===== config.mk =====
export PLATFORM = asap7
export DESIGN_NAME = chunked_magnitude_comparator
export DESIGN_NICKNAME = d
export VERILOG_FILES = /design/src/rtl/chunked_magnitude_comparator.sv
export SDC_FILE = /design/constraint.sdc
export NUM_CORES = 1
export LEC_CHECK = 0
export BUFFER_PORTS_ARGS = -buffer_cell BUFx2_ASAP7_75t_R
export CAP_MARGIN = 20
export CORE_MARGIN = 1
export CORE_UTILIZATION = 50
export CORNER = TC
export CTS_CLUSTER_SIZE = 16
export DETAILED_ROUTE_END_ITERATION = 8
export GPL_ROUTABILITY_DRIVEN = 0
export PLACE_DENSITY = 0.85
export SYNTH_ARGS = -nofsm -noshare
export SYNTH_HDL_FRONTEND = slang
export SYNTH_SLANG_ARGS = --single-unit

===== constraint.sdc =====
# times in ps, capacitances in fF
create_clock -name clk -period 670 [get_ports clk]
set_input_delay 100.5 -clock clk [delete_from_list [all_inputs] [get_ports clk]]
set_output_delay 100.5 -clock clk [all_outputs]
set_load 5 [all_outputs]

===== src/rtl/chunked_magnitude_comparator.sv =====
// Sequential magnitude comparator: walks two WIDTH-bit operands MSB-first,
// CHUNK bits per clock, stopping at the first differing chunk.
module chunked_magnitude_comparator #(
    parameter int WIDTH = 8,
    parameter int CHUNK = 2
) (
    input  logic                                 clk,
    input  logic                                 rst_n,
    input  logic                                 start,
    input  logic [WIDTH-1:0]                     a,
    input  logic [WIDTH-1:0]                     b,
    input  logic                                 signed_mode,
    output logic                                 busy,
    output logic                                 done,
    output logic                                 a_less_b,
    output logic                                 a_equal_b,
    output logic                                 a_greater_b,
    output logic [$clog2(WIDTH/CHUNK + 1)-1:0]   cycles_used
);

    localparam int NCHUNK = WIDTH / CHUNK;
    localparam int CW     = $clog2(NCHUNK + 1);
    localparam int IW     = (NCHUNK > 1) ? $clog2(NCHUNK) : 1;
    localparam logic [IW-1:0] LAST_IDX = IW'(NCHUNK - 1);

    typedef enum logic [1:0] {
        IDLE,
        COMPARE,
        DONE
    } state_t;

    state_t           state;
    state_t           state_next;
    logic [WIDTH-1:0] a_q;
    logic [WIDTH-1:0] b_q;
    logic [IW-1:0]    idx;
    logic [WIDTH-1:0] sign_mask;
    logic [CHUNK-1:0] a_chunk;
    logic [CHUNK-1:0] b_chunk;
    logic             chunk_gt;
    logic             chunk_lt;
    logic             accept;

    // Flipping the sign bit of both operands turns two's-complement order
    // into unsigned order, so the chunk datapath below is unsigned only.
    assign sign_mask = {signed_mode, {(WIDTH-1){1'b0}}};

    assign a_chunk  = a_q[idx*CHUNK +: CHUNK];
    assign b_chunk  = b_q[idx*CHUNK +: CHUNK];
    assign chunk_gt = (a_chunk > b_chunk);
    assign chunk_lt = (a_chunk < b_chunk);

    assign busy = (state == COMPARE);
    assign done = (state == DONE);

    // NOTE: sequential state uses non-blocking assignments only, so every
    // register samples the pre-edge values of the others.
    always_ff @(posedge clk or negedge rst_n) begin
        if (!rst_n) begin
            state <= IDLE;
        end else begin
            state <= state_next;
        end
    end

    // NOTE: every output of this block gets a default first; a missing
    // branch would otherwise infer a latch.
    always_comb begin
        state_next = state;
        accept     = 1'b0;
        case (state)
            IDLE: begin
                if (start) begin
                    accept     = 1'b1;
                    state_next = COMPARE;
                end
            end
            COMPARE: begin
                if (chunk_gt || chunk_lt || (idx == '0)) begin
                    state_next = DONE;
                end
            end
            DONE: begin
                if (start) begin
                    accept     = 1'b1;
                    state_next = COMPARE;
                end else begin
                    state_next = IDLE;
                end
            end
            default: state_next = IDLE;
        endcase
    end

    // NOTE: operand registers are reset too, so an aborted compare leaves
    // no stale operand state behind.
    always_ff @(posedge clk or negedge rst_n) begin
        if (!rst_n) begin
            a_q         <= '0;
            b_q         <= '0;
            idx         <= '0;
            a_less_b    <= 1'b0;
            a_equal_b   <= 1'b0;
            a_greater_b <= 1'b0;
            cycles_used <= '0;
        end else if (accept) begin
            a_q         <= a ^ sign_mask;
            b_q         <= b ^ sign_mask;
            idx         <= LAST_IDX;
            a_less_b    <= 1'b0;
            a_equal_b   <= 1'b0;
            a_greater_b <= 1'b0;
            cycles_used <= '0;
        end else if (state == COMPARE) begin
            cycles_used <= cycles_used + CW'(1);
            if (chunk_gt) begin
                a_greater_b <= 1'b1;
            end else if (chunk_lt) begin
                a_less_b <= 1'b1;
            end else if (idx == '0) begin
                a_equal_b <= 1'b1;
            end else begin
                idx <= idx - IW'(1);
            end
        end
    end

endmodule


==> results of run 1 <==
Yosys cell counts, types with 3 or more instances:
cell         count  share of area
DFFASRHQNx1     26           0.50
AO21x1          19          0.085
INVx1           17          0.038
NAND2x1         12          0.054
NOR2x1          11          0.049
AND3x1           9          0.040
OA211x2          8          0.048
BUFx2            5          0.019
AND2x2           3          0.013
OAI22x1          3          0.022
per-stage QoR:
step	hold WS (ps)	utilization	total power, W
after floorplan	55.2	-	0.000177
final	57.6	0.638	0.000208
after CTS	57.6	0.638	0.000208
after global placement	57.4	0.632	0.000188
after detailed placement	59.7	0.632	0.000191
after global routing	58.5	0.638	0.000214
power by group:
group | internal [W] | total, W | switching (W)
Combinational | 0.0000475 | 0.000102 | 0.0000545
Sequential | 0.0000704 | 0.0000877 | 0.0000173
Clock | 0.00000471 | 0.0000178 | 0.0000131
Total | 0.000123 | 0.000208 | 0.0000849
flip-flops by register name (all words and copies together), names as in the netlist:
register,cells
state,2
b_q,8
idx,2
cycles_used,3
a_less_b,1
a_greater_b,1
a_q,8
a_equal_b,1
kinds of logic (layout without fill, tap and decap cells):
kind of cell,after synthesis,in the layout,synth area share
XOR/XNOR,2,2,0.0164
flip-flops,26,26,0.503
buffers and inverters,25,48,0.0729
other,1,26,0.00223
AND/OR/NAND/NOR,41,41,0.188
AO/OA/AOI/OAI,39,39,0.211
adder cells (fa/ha/maj),1,1,0.00670
how the worst max path moves through the flow:
stage,cells after the start,to,slack (ps)
after floorplan,6,idx[0],388
after global placement,6,idx[0],343
after detailed placement,6,idx[0],334
after CTS,4,busy,308
after global routing,4,busy,298
final,4,busy,307
critical path, stage by stage, from the launching register on:
cell	delay [ps]
DFFASRHQNx1	94
INVx1	33
NAND2x2	28
INVx1	23
BUFx2	34
layout make-up:
type,instances,area (um2)
sequential,26,9.86
inverter,18,0.802
multi-input combinational,83,8.27
fill,201,13.4
tie,26,1.14
clock buffer,3,0.219
timing repair buffer,27,1.97
tap,44,1.28
metal layers:
layer  vias to the layer above  part of all wire
M3                          76              0.52
M1                         522                 -
M6                           0                 0
M5                           0             0.054
M2                         746              0.34
M4                          18             0.083
M7                           -                 0
==> results.toml, run 1 <==
[timing]
tightest_slew_ps = 170
slew_headroom = 0.468
fin_ws_ps = 307
finClkSkew_ps = 5.18
max_freq_mhz = 2750
maxSlewViolCount = 0
rsz0062_at_grt = "false"
final-hold-violation-count = 0
period_share = 0.542
timing.final.crit_period_ps = 363
tns_ps = 0
setup_viol = 0

[global_route]
grt_util_all_layers = 0.0660
busiest_layer = "M3"
m4_usage = 0.0258
grt_max_degree = 27
grt.overflow.total = 0
use_m3 = 0.141
grt_pass1_wl_um = 567
grt_pass1_vias = 1356
grt_use_m2 = 0.130

[critical_path]
critical_path.endpoint_type = "primary output"
regToRegSetupSlack_ps = 327
r2r_cells = 6
critPathMaxFanout = 9
cp.arrival_ps = 263
cp.required_ps = 570
rr_startpoint = "idx[0]"
startpoint_type = "flop"
reg2reg_to = "idx[0]"
crit_path_start = "state[0]"
critPathKind = "reg -> out"

[final_layout]
design_area_um2 = 23.5
antenna_cells = 0
fin_cells = 227
final_common_cell = "BUFx2"
nets = 205
most-common-layout-cells = "BUFx2 (30), DFFASRHQNx1 (26), TIEHIx1 (26)"
drive_above_1_share = 0.273
area_growth_pct = 20.1

[detailed_routing]
num_vias = 1362
m2Wirelength_um = 114
routedWlPerCell_um = 1.48
m3_length_um = 174
first_iter_violations = 31
antenna_left = 0
first_pass_iters = 2
avgViaCountPerCell = 6.00
wirelength_um = 336
drc = 0
wl_m4_um = 28

[worst_hold_path]
min_from = "a_less_b"
hold_class = "reg -> reg"
min_to = "a_less_b"
hold-path-cell-count = 1

[placement]
post_dp_cell_area_um2 = 23.3
dp_hpwl_um = 268
dp.cells = 224
post-place-ws_ps = 334
io_buffers = 27

[cts]
cts_buffer_depth = 2
hold_buffers = 0
postCtsSetupRepairBufs = 0
numClockSinks = 26
insertion_delay_ps = 51
clockRootBuffer = "BUFx2"
cts_buffers = 3
cts_tree = "done"
cts_resized = 0
cts.htree.levels = 1
clkTransAtPathRegs_ps = 42

[floorplanning]
die_x_um = 8.26
fp.dieArea_um2 = 68.2
io_pins = 28
floorplan.initialDensity = 0.531
std_cell_rows = 22
core_um2 = 36.9
die_h_um = 8.26

[flow_run]
maxCapViolations = 0

[synth]
synthArstFlopShare = 1.00
seq_area_frac_synth = 0.503
avgSynthCellArea_um2 = 0.145
synth_area_um2 = 19.6
yosysWarningCount = 1
synth-main-ff-cell = "DFFASRHQNx1"
synthDistinctLibCells = 27
synthCells = 135
synth_seq_cells = 26

[power_and_ir_drop]
p_per_area_nw_per_um2 = 8820
p_leak_nw = 14.2
ir_drop_uv = 2530

[status]
status = "completed"
(Power assumes the default switching activity.)
==> inputs of run 2 (changes only) <==
ABC_AREA = 1   (was unset)
PLACE_DENSITY = 0.87   (was 0.85)
clock period = 310 ps   (was 670 ps; I/O delays follow)
==> run 2 against run 1 <==
  * Die area is 9.0% higher
  * Register-to-register slack worse by 310 ps
  * Wire length is 5.1% lower
  * Count of clock-buffer cells in the layout is 1 higher
  * Synthesized area is 12% higher
  * Power grew to 2.9 times the previous value
  * Sequential power is 120% higher
  * Clock power grew to 2.8 times the previous value
  * Worst setup slack worse by 290 ps
  * Largest cell class is now multi-input combinational cells
==> results.toml, run 2 <==
[detailed_routing]
drc = 0
m2Wirelength_um = 130
first_pass_iters = 3
wirelength_um = 319
first_iter_violations = 33
wl_m4_um = 24
num_vias = 1356
antenna_left = 0
avgViaCountPerCell = 5.34
m3_length_um = 151
routedWlPerCell_um = 1.26

[final_layout]
final_common_cell = "BUFx2"
most-common-layout-cells = "BUFx2 (30), DFFASRHQNx1 (26), TIEHIx1 (26)"
fin_cells = 254
reg_top3 = "a_q (8), b_q (8), cycles_used (3)"
area_growth_pct = 19.9
drive_above_1_share = 0.282
antenna_cells = 0
nets = 227

[timing]
rsz0062_at_grt = "false"
final-hold-violation-count = 0
timing.final.crit_period_ps = 297
tightest_slew_ps = 110
slew_headroom = 0.655
finClkSkew_ps = 5.25
maxSlewViolCount = 0
tns_ps = 0
period_share = 0.958
setup_viol = 0
max_freq_mhz = 3370

[critical_path]
crit_chain = "BUFx3 -> AND2x2 -> NOR2x1 -> NOR2x2 -> NAND2x1 -> AOI21x1 -> NAND3x2 -> NAND3x1 -> NAND2x2"
critPathMaxFanout = 12
cp_slowest_stage_delay_ps = 76
startpoint_type = "flop"
r2r_cells = 9
rr_startpoint = "idx[0]"
critical_path.endpoint_type = "flop"
cp.required_ps = 348
reg2reg_to = "idx[0]"
critPathKind = "reg -> reg"
cp.arrival_ps = 335
regToRegSetupSlack_ps = 13
slowest_stage = "DFFASRHQNx1"

[cts]
numClockSinks = 26
cts_resized = 0
insertion_delay_ps = 51
cts_buffer_depth = 2
clkTransAtPathRegs_ps = 42
cts.htree.levels = 1
cts_tree = "done"
cts_buffers = 3
hold_buffers = 0
clockRootBuffer = "BUFx2"
postCtsSetupRepairBufs = 0

[synth]
yosysTopAreaCellShare = 0.449
yosysMostFrequentCell = "DFFASRHQNx1"
yosysWarningCount = 1
synthArstFlopShare = 1.00
yosysTopAreaCell = "DFFASRHQNx1"
synth_fa_ha_area_frac = 0
synthCells = 152
avgSynthCellArea_um2 = 0.144
synthTopCellsByArea = "DFFASRHQNx1 (45%), NOR2x1 (10%), AO21x1 (8.8%)"
synth_compound_area_frac = 0.191
synth-main-ff-cell = "DFFASRHQNx1"
synth_seq_cells = 26
synth_common_cells = "DFFASRHQNx1 (26), NOR2x1 (25), AO21x1 (22)"
synth_xor_area_frac = 0.0146
seq_area_frac_synth = 0.449
synth_area_um2 = 21.9
synthDistinctLibCells = 27
synthSimpleGateAreaFrac = 0.263
synth_comb_area_leader = "simple AND/OR/NAND/NOR gates"

[placement]
io_buffers = 27
dp.cells = 250
dp_hpwl_um = 258

[power_and_ir_drop]
p_per_area_nw_per_um2 = 22700
p_leak_nw = 15.6
ir_drop_uv = 4390

[floorplanning]
die_h_um = 8.62
die_x_um = 8.62
floorplan.initialDensity = 0.514
std_cell_rows = 24
io_pins = 28
fp.dieArea_um2 = 74.3
core_um2 = 42.7

[worst_hold_path]
hold_class = "in -> async"

[global_route]
grt_pass1_vias = 1341
grt_max_degree = 27
grt_util_all_layers = 0.0580
grt_pass1_wl_um = 566
grt.overflow.total = 0

[flow_run]
maxCapViolations = 0

[status]
status = "completed"
run 2: critical path: cells and delay by family (launching register included):
family | cells | cell delay, ps
compound gates | 1 | 16
buf+inv | 1 | 40
flops | 1 | 76
simple gates | 7 | 149
run 2: metal layers:
layer	up-vias	share of wire	GRT usage
M3	59	0.47	0.113
M1	563	-	-
M7	-	0	0
M6	0	0	0
M4	12	0.075	0.0169
M5	0	0.038	0.0205
M2	722	0.41	0.133
run 2: report_power, final:
group	switching [W]	internal [W]
Clock	0.0000284	0.0000209
Sequential	0.0000380	0.000156
Combinational	0.000208	0.000144
run 2: cell type report:
type,count,area [um2]
tap,48,1.40
sequential,26,9.86
clock buffer,4,0.394
multi-input combinational,100,10.3
timing repair buffer,30,2.23
fill,236,16.4
inverter,20,0.991
tie,26,1.14
run 2: how the worst max path moves through the flow:
stage / from / to / slack [ps] / cells past startpoint
finish: idx[0] / idx[0] / 13 / 9
global route: idx[0] / idx[0] / 2 / 9
CTS: idx[0] / idx[0] / 14 / 9
detailed placement: idx[0] / idx[1] / 16 / 9
global placement: idx[0] / idx[0] / 21 / 9
floorplan: idx[0] / idx[1] / 32 / 11
run 2: per-stage QoR:
stage               hold slack, ps  total power, W  utilization  instance area [um2]  setup WS, ps
finish                        5.17        0.000596        0.616                 26.3          13.0
global route                  3.75        0.000623        0.616                 26.3          1.55
CTS                           6.25        0.000601        0.616                 26.3          14.5
detailed placement            59.1        0.000553        0.607                 25.9          15.9
global placement              58.6        0.000548        0.607                 25.9          20.7
floorplan                     25.3        0.000524            -                 23.0          31.9
run 2: kinds of logic (layout without fill, tap and decap cells):
group,Yosys count,after routing
compound gates,40,40
xor+xnor,2,2
buf+inv,25,54
flops,26,26
other cells,1,26
simple gates,58,58
